File: config.mk
export PLATFORM = asap7
export DESIGN_NAME = sr_shift_ctrl_flat
export DESIGN_NICKNAME = d
export VERILOG_FILES = /design/src/rtl/sr_shift_ctrl_if.sv /design/src/rtl/sr_shift_ctrl.sv /design/src/flat_wrapper.sv
export SDC_FILE = /design/constraint.sdc
export NUM_CORES = 1
export LEC_CHECK = 0
export CORE_MARGIN = 0.5
export CORE_UTILIZATION = 55
export CORNER = BC
export CTS_CLUSTER_DIAMETER = 5
export DETAILED_ROUTE_END_ITERATION = 10
export DONT_BUFFER_PORTS = 1
export GPL_TIMING_DRIVEN = 0
export PLACE_DENSITY = 0.73
export SLEW_MARGIN = 10
export SYNTH_ARGS = -nofsm -noshare
export SYNTH_HDL_FRONTEND = slang
export SYNTH_SLANG_ARGS = --single-unit
export TNS_END_PERCENT = 1
File: constraint.sdc
# times in ps, capacitances in fF
create_clock -name clk -period 420 [get_ports clk]
set_clock_uncertainty 10 [all_clocks]
set_input_delay 42 -clock clk [delete_from_list [all_inputs] [get_ports clk]]
set_output_delay 42 -clock clk [all_outputs]
set_load 10 [all_outputs]
File: src/rtl/sr_shift_ctrl_if.sv
// sr_shift_ctrl_if: word-load handshake, abort and serial-link outputs of the
// shift controller.
// The master side is the word producer and serial consumer. The slave side
// is the controller.
interface sr_shift_ctrl_if #(
  parameter int WIDTH = 8
);
  logic             load_valid;
  logic [WIDTH-1:0] load_data;
  logic             load_ready;
  logic             abort;
  logic             serial_out;
  logic             frame;
  logic             busy;
  logic             done;

  modport master (
    output load_valid, load_data, abort,
    input  load_ready, serial_out, frame, busy, done
  );

  modport slave (
    input  load_valid, load_data, abort,
    output load_ready, serial_out, frame, busy, done
  );
endinterface

File: src/rtl/sr_shift_ctrl.sv
// sr_shift_ctrl: accepts parallel words over valid/ready, serialises each one
// bit per clock with a frame qualifier, pulses done after a completed frame,
// then inserts GAP_CYCLES idle cycles.
// The done cycle counts as the first gap cycle. When GAP_CYCLES is 0, the done
// cycle is an IDLE cycle, so accept-to-accept spacing is WIDTH+GAP_CYCLES+1.
// Optional macro SR_SHIFT_CTRL_PARITY_EN appends an even-parity bit after the
// data bits, which makes each frame one bit longer.
module sr_shift_ctrl #(
  parameter int WIDTH      = 8,
  parameter int GAP_CYCLES = 1,
  parameter int MSB_FIRST  = 1
) (
  input  logic           clk,
  input  logic           rst_n,
  sr_shift_ctrl_if.slave bus
);

`ifdef SR_SHIFT_CTRL_PARITY_EN
  localparam int FRAME_LEN = WIDTH + 1;
`else
  localparam int FRAME_LEN = WIDTH;
`endif
  localparam int CNT_W = $clog2(WIDTH + 2);
  localparam logic [CNT_W-1:0] C_LAST_IDX = CNT_W'(FRAME_LEN - 1);
  localparam logic [3:0] C_GAP_LAST = 4'((GAP_CYCLES > 0) ? GAP_CYCLES - 1 : 0);

  typedef enum logic [1:0] {
    S_IDLE  = 2'd0,
    S_SHIFT = 2'd1,
    S_GAP   = 2'd2
  } state_t;

  state_t           r_state, w_state_nxt;
  logic [CNT_W-1:0] r_cnt, w_cnt_nxt;
  logic [3:0]       r_gap, w_gap_nxt;
  logic [WIDTH-1:0] r_shreg, w_shreg_nxt;
  logic             r_serial, w_serial_nxt;
  logic             r_frame, w_frame_nxt;
  logic             r_done, w_done_nxt;
  logic             w_load_ready;
  logic             w_accept;
`ifdef SR_SHIFT_CTRL_PARITY_EN
  logic             r_par, w_par_nxt;
`endif

  // Bit that leaves the word first, given the transmit order.
  function automatic logic head_bit(input logic [WIDTH-1:0] v);
    return (MSB_FIRST != 0) ? v[WIDTH-1] : v[0];
  endfunction

  // Word with the transmitted bit removed and a zero filled in behind it.
  function automatic logic [WIDTH-1:0] shift_word(input logic [WIDTH-1:0] v);
    return (MSB_FIRST != 0) ? {v[WIDTH-2:0], 1'b0} : {1'b0, v[WIDTH-1:1]};
  endfunction

  assign w_load_ready = (r_state == S_IDLE) && rst_n && !bus.abort;
  assign w_accept     = w_load_ready && bus.load_valid;

  assign bus.load_ready = w_load_ready;
  assign bus.busy       = (r_state != S_IDLE);
  assign bus.serial_out = r_serial;
  assign bus.frame      = r_frame;
  assign bus.done       = r_done;

  // Next-state and next-output decode. The outputs are registered, so the
  // first bit is presented in the cycle right after the accept edge.
  always_comb begin
    w_state_nxt  = r_state;
    w_cnt_nxt    = r_cnt;
    w_gap_nxt    = r_gap;
    w_shreg_nxt  = r_shreg;
    w_serial_nxt = 1'b0;
    w_frame_nxt  = 1'b0;
    w_done_nxt   = 1'b0;
`ifdef SR_SHIFT_CTRL_PARITY_EN
    w_par_nxt    = r_par;
`endif
    case (r_state)
      S_IDLE: begin
        if (w_accept) begin
          w_state_nxt  = S_SHIFT;
          w_cnt_nxt    = '0;
          w_shreg_nxt  = shift_word(bus.load_data);
          w_serial_nxt = head_bit(bus.load_data);
          w_frame_nxt  = 1'b1;
`ifdef SR_SHIFT_CTRL_PARITY_EN
          w_par_nxt    = ^bus.load_data;
`endif
        end
      end
      S_SHIFT: begin
        if (bus.abort) begin
          w_state_nxt = S_IDLE;
        end else if (r_cnt == C_LAST_IDX) begin
          // The last bit is on the line now, so done goes out next cycle.
          w_done_nxt  = 1'b1;
          w_gap_nxt   = '0;
          w_state_nxt = (GAP_CYCLES > 0) ? S_GAP : S_IDLE;
        end else begin
          w_cnt_nxt    = r_cnt + 1'b1;
          w_frame_nxt  = 1'b1;
          w_serial_nxt = head_bit(r_shreg);
          w_shreg_nxt  = shift_word(r_shreg);
`ifdef SR_SHIFT_CTRL_PARITY_EN
          if (r_cnt == CNT_W'(WIDTH - 1)) begin
            w_serial_nxt = r_par;
          end
`endif
        end
      end
      S_GAP: begin
        if (bus.abort || (r_gap == C_GAP_LAST)) begin
          w_state_nxt = S_IDLE;
        end else begin
          w_gap_nxt = r_gap + 1'b1;
        end
      end
      default: begin
        w_state_nxt = S_IDLE;
      end
    endcase
  end

  // State and datapath registers. Reset clears every register.
  always_ff @(posedge clk) begin
    if (!rst_n) begin
      r_state  <= S_IDLE;
      r_cnt    <= '0;
      r_gap    <= '0;
      r_shreg  <= '0;
      r_serial <= 1'b0;
      r_frame  <= 1'b0;
      r_done   <= 1'b0;
`ifdef SR_SHIFT_CTRL_PARITY_EN
      r_par    <= 1'b0;
`endif
    end else begin
      r_state  <= w_state_nxt;
      r_cnt    <= w_cnt_nxt;
      r_gap    <= w_gap_nxt;
      r_shreg  <= w_shreg_nxt;
      r_serial <= w_serial_nxt;
      r_frame  <= w_frame_nxt;
      r_done   <= w_done_nxt;
`ifdef SR_SHIFT_CTRL_PARITY_EN
      r_par    <= w_par_nxt;
`endif
    end
  end

endmodule

File: src/flat_wrapper.sv
// flat-port wrapper written by rule: the top's interface ports become plain ports
module sr_shift_ctrl_flat 
#(
  parameter int WIDTH      = 8,
  parameter int GAP_CYCLES = 1,
  parameter int MSB_FIRST  = 1
)
  (clk, rst_n, bus_load_valid, bus_load_data, bus_abort, bus_load_ready, bus_serial_out, bus_frame, bus_busy, bus_done);
  sr_shift_ctrl_if #(.WIDTH(WIDTH)) bus_i ();
  input  logic clk;
  input  logic rst_n;
  input wire logic [$bits(bus_i.load_valid)-1:0] bus_load_valid;
  input wire logic [$bits(bus_i.load_data)-1:0] bus_load_data;
  input wire logic [$bits(bus_i.abort)-1:0] bus_abort;
  output wire logic [$bits(bus_i.load_ready)-1:0] bus_load_ready;
  output wire logic [$bits(bus_i.serial_out)-1:0] bus_serial_out;
  output wire logic [$bits(bus_i.frame)-1:0] bus_frame;
  output wire logic [$bits(bus_i.busy)-1:0] bus_busy;
  output wire logic [$bits(bus_i.done)-1:0] bus_done;
  assign bus_i.load_valid = bus_load_valid;
  assign bus_i.load_data = bus_load_data;
  assign bus_i.abort = bus_abort;
  assign bus_load_ready = bus_i.load_ready;
  assign bus_serial_out = bus_i.serial_out;
  assign bus_frame = bus_i.frame;
  assign bus_busy = bus_i.busy;
  assign bus_done = bus_i.done;
  sr_shift_ctrl #(.WIDTH(WIDTH), .GAP_CYCLES(GAP_CYCLES), .MSB_FIRST(MSB_FIRST)) u_core (.clk(clk), .rst_n(rst_n), .bus(bus_i));
endmodule
---- Word-level counts from Yosys, hierarchy flattened ----
Cells that the tools add are included.
storage, ports and cells
  bits in registers ....................... 21
  logic and storage cells ................. 61
  output and inout port bits .............. 5
cells by class
  reductions and logical operators ........ 14
  add/subtract/negate cells ............... 2
  bitwise gates (word level) .............. 2
  multiplexer cells ....................... 26
  equality and inequality tests ........... 10
operators by type and width
  operator               count
  $mux W4                6
  $mux W8                3
  $pmux W4 S2            2
  $pmux W8 S2            1
  $add A4 B1 Y4 const B  2
  $mux W2                4
  $reduce_and A4 Y1      2
  $mux W1                7
  $ne A2 B1 Y1 const B   3
  $ne A2 B2 Y1 const B   3
  $pmux W2 S3            1
  $reduce_bool A2 Y1     3
  $eq A4 B3 Y1 const B   1
  $logic_not A4 Y1       1
  $pmux W1 S2            2
  $logic_and A1 B1 Y1    3
  $ne A3 B2 Y1 const B   1
  $reduce_and A3 Y1      1
  $reduce_or A3 Y1       1
  $eq A2 B1 Y1 const B   1
  $eq A2 B2 Y1 const B   1
  $logic_not A2 Y1       1
  $not A1 Y1             2
  $logic_not A1 Y1       1
  $logic_or A1 B1 Y1     1

---- Longest topological paths before layout ----
Gate-level depths: netlist of the first run.
  depth in word-level cells ............... 6
  mapped depth ............................ 7
  depth with buffers taken out ............ 5

---- Worst setup path after synthesis of the first run ----
Ideal clock, no wire load.
  path kind ............................... register to output
  from .................................... register u_core.r_state[1]
  to ...................................... output bus_load_ready
  data arrival time ....................... 145.0 ps
  cell stages (with the launch flop) ...... 4
  setup slack ............................. 223.0 ps
  data required time ...................... 368.0 ps
  cells stage by stage .................... DFFHQNx1 -> BUFx3 -> NAND2x1 -> NOR2x1
on the way
  word-level cells in the longest chain between the ends .. 3
ends and longest elaborated chain
  element                            line                  RTL
  start, declared                    sr_shift_ctrl.sv:33   state_t r_state, w_state_nxt;
  start signal, assigned             sr_shift_ctrl.sv:138  r_state <= w_state_nxt;
  $logic_not A2 Y1                   sr_shift_ctrl.sv:56   assign w_load_ready = (r_state == S_IDLE) && rst_n && !bus.abort;
  $logic_and A1 B1 Y1 (2 in series)  sr_shift_ctrl.sv:56
  end, declared                      flat_wrapper.sv:15    output wire logic [$bits(bus_i.load_ready)-1:0] bus_load_ready;
No other way between the ends.

---- Final worst setup path of the first run ----
Same ends and word-level chain as after synthesis.

==> results of run 1 <==
==> layout by cell type, fill, tap and decap left out, drive strengths merged <==
cell type	Yosys	final
INV	20	20
OR3	4	4
BUF	5	9
AND3	13	13
AO32	2	2
OR4	1	1
OA211	6	6
AND5	1	1
OA21	8	8
AND4	4	4
NOR3	2	2
AND2	7	7
AOI21	8	8
NAND2	10	10
NOR2	6	6
AOI221	1	1
AO21	6	6
DFFHQN	20	20
==> synthesized netlist by cell type, drive strengths merged (4+ instances only) <==
master / n / area, µm²
AO21: 6 / 0.525
OA21: 8 / 0.816
OA211: 6 / 0.700
INV: 20 / 0.933
AND2: 7 / 0.612
AOI21: 8 / 0.933
OR3: 4 / 0.350
NOR2: 6 / 0.583
BUF: 5 / 0.642
AND3: 13 / 1.15
DFFHQN: 20 / 5.83
AND4: 4 / 0.408
NAND2: 10 / 0.875
==> power breakdown <==
group / leakage (nW) / internal, mW / switching, mW
Clock: 0.217 / 0.0155 / 0.0231
Combinational: 6.77 / 0.00694 / 0.0105
Sequential: 3.28 / 0.0743 / 0.00114
==> final cells by class <==
| cell class | count | area (µm²) |
|---|---|---|
| inverters | 20 | 0.933 |
| clock buffers | 4 | 0.335 |
| plain buffers | 5 | 0.642 |
| fillers | 149 | 10.1 |
| flip-flops and latches | 20 | 5.83 |
| multi-input cells | 79 | 7.93 |
| well taps | 38 | 1.11 |
==> sequential cells by signal, indices dropped and copies added (netlist names) <==
register and flops:
u_core.r_shreg 7, u_core.r_state 2, u_core.bus.done 1, u_core.bus.serial_out 1, u_core.bus.frame 1, u_core.r_gap 4, u_core.r_cnt 4
==> cells by family (layout without fill, tap and decap cells) <==
kind of cell | after synthesis | after routing | synth area share (%)
buffers and inverters | 25 | 29 | 10.3
flip-flops | 20 | 20 | 38.0
AO/OA/AOI/OAI | 31 | 31 | 22.2
AND/OR/NAND/NOR | 48 | 48 | 29.5
==> through the flow <==
step	util [%]	area [µm²]	hold WS, ps	worst slack [ps]	cells
2_1_floorplan	-	15.3	30.2	223	124
3_3_place_gp	61.2	16.4	31.5	214	162
3_5_place_dp	61.2	16.4	31.8	214	162
4_1_cts	62.5	16.8	5.24	171	166
5_1_grt	62.5	16.8	4.40	166	166
6_report	62.5	16.8	5.66	172	166
==> final timing paths <==
kind                        to  depth (start not counted)
max reg2reg  u_core.r_shreg[3]                          6
min            u_core.r_gap[1]                          2
max             bus_load_ready                          3
min reg2reg    u_core.bus.done                          1
==> worst register-to-register path, stage delays in order, from the launching register on <==
cell and delay (ps):
DFFHQNx1 57, INVx4 17, AND3x2 33, AO21x1 20, BUFx6f 18, BUFx12f 16, OA211x2 22
==> layer usage <==
metal,global-route usage [%],vias to the layer above,wire [µm]
M4,2.79,12,22
M2,17.6,577,100
M3,15.8,56,121
M6,0,0,0
M7,0,-,0
M1,-,429,-
M5,3.61,0,9
==> results.json, run 1 <==
{
  "report.final.slew_viol_count": 0,
  "start_util_pct": 57.1,
  "grt_pass1_vias": 1004,
  "cpMaxStageDelayCell": "NOR2x1",
  "grt_max_degree": 12,
  "grt_overflow": 0,
  "via_per_inst": 6.47,
  "end_kind": "output port",
  "drc_errors": 0,
  "ioPinCount": 17,
  "cpLargestDelayFamily": "simple AND/OR/NAND/NOR gates",
  "clk_path_buf_depth": 2,
  "ys_seq_area_share_pct": 38.0,
  "grt_usage_pct": 8.10,
  "min_path_type": "in -> reg",
  "synth.distinct_cells": 25,
  "setup_violations": 0,
  "drtIter0Drc": 10,
  "cts_max_level": 1,
  "setup.worst_path.start": "u_core.r_state[1]",
  "worst_pin_slew_ps": 78.4,
  "reg2reg_from": "u_core.r_state[0]",
  "min_period_ps": 248,
  "syn_avg_cell_area_um2": 0.124,
  "coreArea_um2": 26.9,
  "slew-limit-headroom_pct": 75.5,
  "ctsHoldBuffers": 0,
  "r2r_setup_slack_ps": 220,
  "synth_fp_nets": 136,
  "ctsResizeCount": 0,
  "path_class": "reg -> out",
  "fin_nets": 141,
  "path_max_fanout": 10,
  "drive_gt1_share_pct": 26.6,
  "wirelength_um": 254,
  "fp.dieArea_um2": 39.4,
  "crit_arrival_ps": 196,
  "ir_worst_vdd_mv": 2.64,
  "power_leakage_nw": 10.3,
  "antenna-diode-count": 0,
  "numClockSinks": 20,
  "cts_tree": "done",
  "cts_root_buf": "BUFx2",
  "ant_nets": 0,
  "fin_crit_sh_pct": 59.2,
  "syn_to_final_growth_pct": 9.41,
  "routed-via-count": 1074,
  "max_stage_delay_ps": 49,
  "portBuffers": 0,
  "detail_route.wl_per_cell_um": 1.53,
  "gp_congestion": 0.491,
  "syn_inst": 124,
  "hold_start": "rst_n",
  "die_y_um": 6.28,
  "dp_hpwl_um": 185,
  "rows": 19,
  "die_w_um": 6.28,
  "status": "completed",
  "power_uw": 131,
  "first_pass_iters": 3,
  "rsz0062_at_grt": "no",
  "start_kind": "flip-flop",
  "clock_latency_ps": 35,
  "cts_buffers": 3,
  "power.density_mw_per_mm2": 7830,
  "cts_setup_buffers": 0,
  "synth-seq-cells": 20,
  "synthFlopType": "DFFHQNx1",
  "drv_cap": 0,
  "hold_viol": 0,
  "synthArstFlopShare_pct": 0,
  "fin_setup_tns_ps": 0,
  "synth_area_um2": 15.3,
  "clk_pin_slew_ps": 26,
  "grt_first_pass_wirelength_um": 416,
  "crit_buf_inv": 1,
  "critPathRequiredTime_ps": 368,
  "max_freq_mhz": 4020,
  "yosysWarnings": 1,
  "path_cells": "BUFx3 -> NAND2x1 -> NOR2x1"
}
Power figures use the tool's default switching activity.
==> run 2: changes to the inputs <==
==> constraint.sdc (replaced) <==
# times in ps, capacitances in fF
create_clock -name clk -period 230 [get_ports clk]
set_clock_uncertainty 10 [all_clocks]
set_input_delay 23 -clock clk [delete_from_list [all_inputs] [get_ports clk]]
set_output_delay 23 -clock clk [all_outputs]
set_load 10 [all_outputs]
==> run 2 against run 1 <==
- combinational power increased by 110%
- total power increased by 87%
- sequential share of layout area decreased by 2.0 points
- global-route usage increased by 0.24 points
- routed wire length increased by 1.6%
- final area increased by 6.0%
- sequential power increased by 83%
- clock power increased by 84%
- hold slack improved by 3.5 ps
- register-to-register slack got worse by 190 ps
- setup slack got worse by 160 ps
- die area unchanged
- critical path type unchanged
==> results.json, run 2 (synthesis results as in run 1) <==
{
  "critPathRequiredTime_ps": 197,
  "min_path_type": "in -> reg",
  "top_regs": "u_core.r_shreg x7, u_core.r_cnt x4, u_core.r_gap x4",
  "ir_worst_vdd_mv": 4.95,
  "drtIter0Drc": 8,
  "syn_to_final_growth_pct": 16.0,
  "reg2reg_from": "u_core.r_state[0]",
  "grt_usage_pct": 8.34,
  "power.density_mw_per_mm2": 13800,
  "detail_route.wl_per_cell_um": 1.44,
  "slew-limit-headroom_pct": 73.4,
  "fin_crit_sh_pct": 95.1,
  "clk_pin_slew_ps": 26,
  "gp_congestion": 0.491,
  "ant_nets": 0,
  "end_kind": "output port",
  "timing.rr.end": "u_core.r_shreg[3]",
  "die_y_um": 6.28,
  "fin_setup_tns_ps": 0,
  "wl_m3_um": 128,
  "drc_errors": 0,
  "cts_setup_buffers": 0,
  "path_class": "reg -> out",
  "portBuffers": 0,
  "cts_root_buf": "BUFx2",
  "rows": 19,
  "grt_max_degree": 12,
  "cts_buffers": 3,
  "hold_start": "bus_abort",
  "setup_violations": 0,
  "grt_first_pass_wirelength_um": 432,
  "hold_viol": 0,
  "drive_gt1_share_pct": 34.0,
  "routed-via-count": 1110,
  "r2r_setup_slack_ps": 31,
  "max_freq_mhz": 4570,
  "crit_arrival_ps": 186,
  "fin_cells": 179,
  "n_fill_cell": 157,
  "start_kind": "flip-flop",
  "numClockSinks": 20,
  "dp_hpwl_um": 185,
  "final_cell_mix": "20 x DFFHQNx1, 18 x INVx1, 18 x BUFx2",
  "path_max_fanout": 10,
  "start_util_pct": 57.1,
  "regMostFlops": "u_core.r_shreg",
  "via_per_inst": 6.20,
  "dr_wl_m4_um": 20,
  "holdPathStages": 4,
  "rr_worst_depth": 6,
  "fin_nets": 154,
  "clock_latency_ps": 35,
  "rsz0062_at_grt": "no",
  "drv_cap": 0,
  "report.final.slew_viol_count": 0,
  "first_pass_iters": 3,
  "final_common_cell": "DFFHQNx1",
  "cts_tree": "done",
  "fp.dieArea_um2": 39.4,
  "grt_overflow": 0,
  "post-place-cells": 162,
  "power_leakage_nw": 10.9,
  "finalWorstSetupSlack_ps": 11.2,
  "min_period_ps": 219,
  "largest_reg_flops": 7,
  "ioPinCount": 17,
  "final_core_util_pct": 66.2,
  "die_w_um": 6.28,
  "cts_max_level": 1,
  "coreArea_um2": 26.9,
  "hold_end": "u_core.r_state[1]",
  "clk_path_buf_depth": 2,
  "status": "completed",
  "wirelength_um": 258,
  "worst_pin_slew_ps": 85.1,
  "wl_m2_um": 102,
  "grt_pass1_vias": 1070,
  "antenna-diode-count": 0,
  "pre_cts_slack_ps": 31.4
}
## run 2: layout make-up
type                            count  area, µm²  share of cell area, %
Buffer                              5      0.642                   3.61
Sequential cell                    20       5.83                   32.8
Multi-Input combinational cell     79       7.99                   44.9
Timing Repair Buffer               13      0.948                   5.33
Inverter                           20      0.933                   5.25
Tap cell                           38       1.11                   6.23
Clock buffer                        4      0.335                   1.89
## run 2: metal layers
| layer | vias to the layer above | global-route usage [%] | part of all wire (%) |
|---|---|---|---|
| M7 | - | 0 | 0 |
| M2 | 589 | 18.4 | 40 |
| M6 | 0 | 0 | 0 |
| M5 | 0 | 3.19 | 2.3 |
| M1 | 455 | - | - |
| M3 | 56 | 16.8 | 50 |
| M4 | 10 | 2.48 | 7.8 |
## run 2: what timing repair did
item | 4_1_cts | 5_1_grt
gates resized for setup | 0 | 1
endpoints found under the hold margin | 18 | 0
hold buffers | 13 | 0
endpoints found under the setup margin | 0 | 1
## run 2: worst max-delay path by stage
stage | startpoint | endpoint | slack (ps) | cells after the start
after global routing | u_core.r_state[1] | bus_load_ready | 7 | 3
after global placement | u_core.r_state[0] | u_core.r_shreg[6] | 32 | 6
after floorplan | u_core.r_state[0] | u_core.r_shreg[3] | 41 | 6
final | u_core.r_state[1] | bus_load_ready | 11 | 3
after detailed placement | u_core.r_state[0] | u_core.r_shreg[4] | 31 | 6
after CTS | u_core.r_state[1] | bus_load_ready | 0.3 | 3
## run 2: report_power, final
| part | switching [mW] | total (mW) | internal, mW |
|---|---|---|---|
| Sequential | 0.00209 | 0.138 | 0.136 |
| Clock | 0.0429 | 0.0712 | 0.0282 |
| Combinational | 0.0214 | 0.0374 | 0.0159 |
## run 2: stage by stage
step / area (µm²) / power [mW] / hold slack [ps]
final: 17.8 / 0.246 / 9.21
after global routing: 17.8 / 0.251 / 9.58
after CTS: 17.7 / 0.247 / 6.01
after detailed placement: 16.4 / 0.175 / 26.2
after global placement: 16.4 / 0.175 / 26.1
after floorplan: 15.3 / 0.172 / 25.1
## run 2: worst max-delay path, cell delays in order, from the launching register on
cell and delay (ps):
DFFHQNx1 45, BUFx3 24, NAND2x1 44, NOR2x2 35
==> run 3: changes to the inputs <==
--- a/config.mk
+++ b/config.mk
@@ -11,7 +11,9 @@
 export CTS_CLUSTER_DIAMETER = 5
 export DETAILED_ROUTE_END_ITERATION = 10
 export DONT_BUFFER_PORTS = 1
+export GPL_ROUTABILITY_DRIVEN = 0
 export GPL_TIMING_DRIVEN = 0
+export MAX_ROUTING_LAYER = M5
 export PLACE_DENSITY = 0.73
 export SLEW_MARGIN = 10
 export SYNTH_ARGS = -nofsm -noshare
==> run 3 against run 2 <==
- combinational power hardly changed
- clock-buffer cell count stayed put
- final cell count stayed put
- sequential power hardly changed
- clock power hardly changed
- critical path depth stayed put
- die area stayed put
- utilization stayed put
- largest cell class unchanged
==> results.json, run 3 (synthesis results as in run 1) <==
{
  "report.final.slew_viol_count": 0,
  "drc_errors": 0,
  "hold_start": "bus_abort",
  "portBuffers": 0,
  "power_uw": 246,
  "dp_hpwl_um": 185,
  "min_period_ps": 219,
  "ir_worst_vdd_mv": 4.95,
  "clock_latency_ps": 35,
  "die_w_um": 6.28,
  "multi_input_area_um2": 7.99,
  "fin_nets": 154,
  "final_core_util_pct": 66.2,
  "drive_gt1_share_pct": 34.0,
  "grt_max_degree": 12,
  "rsz0062_at_grt": "no",
  "cts_root_buf": "BUFx2",
  "wirelength_um": 257,
  "r2r_setup_slack_ps": 31,
  "path_class": "reg -> out",
  "timing.rr.end": "u_core.r_shreg[3]",
  "rows": 19,
  "hold_end": "u_core.r_state[1]",
  "cts_max_level": 1,
  "fin_crit_sh_pct": 95.0,
  "power.density_mw_per_mm2": 13800,
  "ioPinCount": 17,
  "status": "completed",
  "path_max_fanout": 10,
  "cts_setup_buffers": 0,
  "crit_arrival_ps": 186,
  "cts_tree": "done",
  "power_leakage_nw": 10.9,
  "hold_viol": 0,
  "start_util_pct": 57.1,
  "ant_nets": 0,
  "clk_path_buf_depth": 2,
  "fin_setup_tns_ps": 0,
  "largest_reg_flops": 7,
  "first_pass_iters": 3,
  "antenna-diode-count": 0,
  "grt_pass1_vias": 1069,
  "via_per_inst": 6.11,
  "regMostFlops": "u_core.r_shreg",
  "syn_to_final_growth_pct": 16.0,
  "final_cell_mix": "20 x DFFHQNx1, 18 x INVx1, 18 x BUFx2",
  "clk_pin_slew_ps": 26,
  "reg2reg_from": "u_core.r_state[0]",
  "end_kind": "output port",
  "fp.dieArea_um2": 39.4,
  "detail_route.wl_per_cell_um": 1.44,
  "grt_first_pass_wirelength_um": 432,
  "max_freq_mhz": 4570,
  "die_y_um": 6.28,
  "area.sequential_um2": 5.83,
  "setup.worst_path.start": "u_core.r_state[1]",
  "rr_worst_depth": 6,
  "start_kind": "flip-flop",
  "critPathRequiredTime_ps": 197,
  "grt_usage_pct": 10.8,
  "numClockSinks": 20,
  "routed-via-count": 1094,
  "worst_pin_slew_ps": 84.5,
  "slew-limit-headroom_pct": 73.6,
  "coreArea_um2": 26.9,
  "setup_violations": 0,
  "cts_buffers": 3,
  "top_regs": "u_core.r_shreg x7, u_core.r_cnt x4, u_core.r_gap x4",
  "grt_overflow": 0,
  "drv_cap": 0,
  "min_path_type": "in -> reg",
  "holdPathStages": 4,
  "final_common_cell": "DFFHQNx1",
  "n_fill_cell": 157,
  "drtIter0Drc": 8
}
==> run 3: cell counts in the layout (fill, tap and decap cells not counted) <==
Identical to the previous run, type by type.
==> run 3: worst max path at each step <==
| stage | end | cells past startpoint |
|---|---|---|
| after floorplan | u_core.r_shreg[3] | 6 |
| after global placement | u_core.r_shreg[6] | 6 |
| after detailed placement | u_core.r_shreg[4] | 6 |
| after CTS | bus_load_ready | 3 |
| after global routing | bus_load_ready | 3 |
| final | bus_load_ready | 3 |
==> run 3: metrics by stage <==
stage               setup WS [ps]  hold slack (ps)  std cells  cell area, µm²
finish                       11.4             9.16        179            17.8
global placement             31.4             26.1        162            16.4
CTS                         0.228             6.01        179            17.7
floorplan                    41.1             25.1        124            15.3
global route                 6.82             9.58        179            17.8
detailed placement           31.4             26.2        162            16.4
==> run 3: what timing repair did <==
| item | in CTS | in global routing |
|---|---|---|
| resized for setup | 0 | 1 |
| setup endpoints to repair | 0 | 1 |
| hold buffers | 13 | 0 |
| endpoints found under the hold margin | 18 | 0 |
==> run 3: where the power goes <==
group | switching (mW) | internal (mW)
Combinational | 0.0214 | 0.0159
Clock | 0.0428 | 0.0282
Sequential | 0.00210 | 0.136
Total | 0.0663 | 0.180
==> run 3: area by class of cell <==
class                           count  share of cell area, %
Inverter                           20                   5.25
Timing Repair Buffer               13                   5.33
Buffer                              5                   3.61
Clock buffer                        4                   1.89
Sequential cell                    20                   32.8
Multi-Input combinational cell     79                   44.9
Tap cell                           38                   6.23
==> run 3: metal layers <==
metal  track usage [%]  wire, µm  vias to the layer above
M7                   -         0                        -
M6                   -         0                        0
M5                3.29         7                        0
M4                2.27        20                       10
M3                16.7       126                       49
M2                18.6       103                      580
M1                   -         -                      455
==> run 3: worst max-delay path, cell delays in order, from the launching register on <==
cell	delay [ps]
DFFHQNx1	45
BUFx3	24
NAND2x1	44
NOR2x2	35
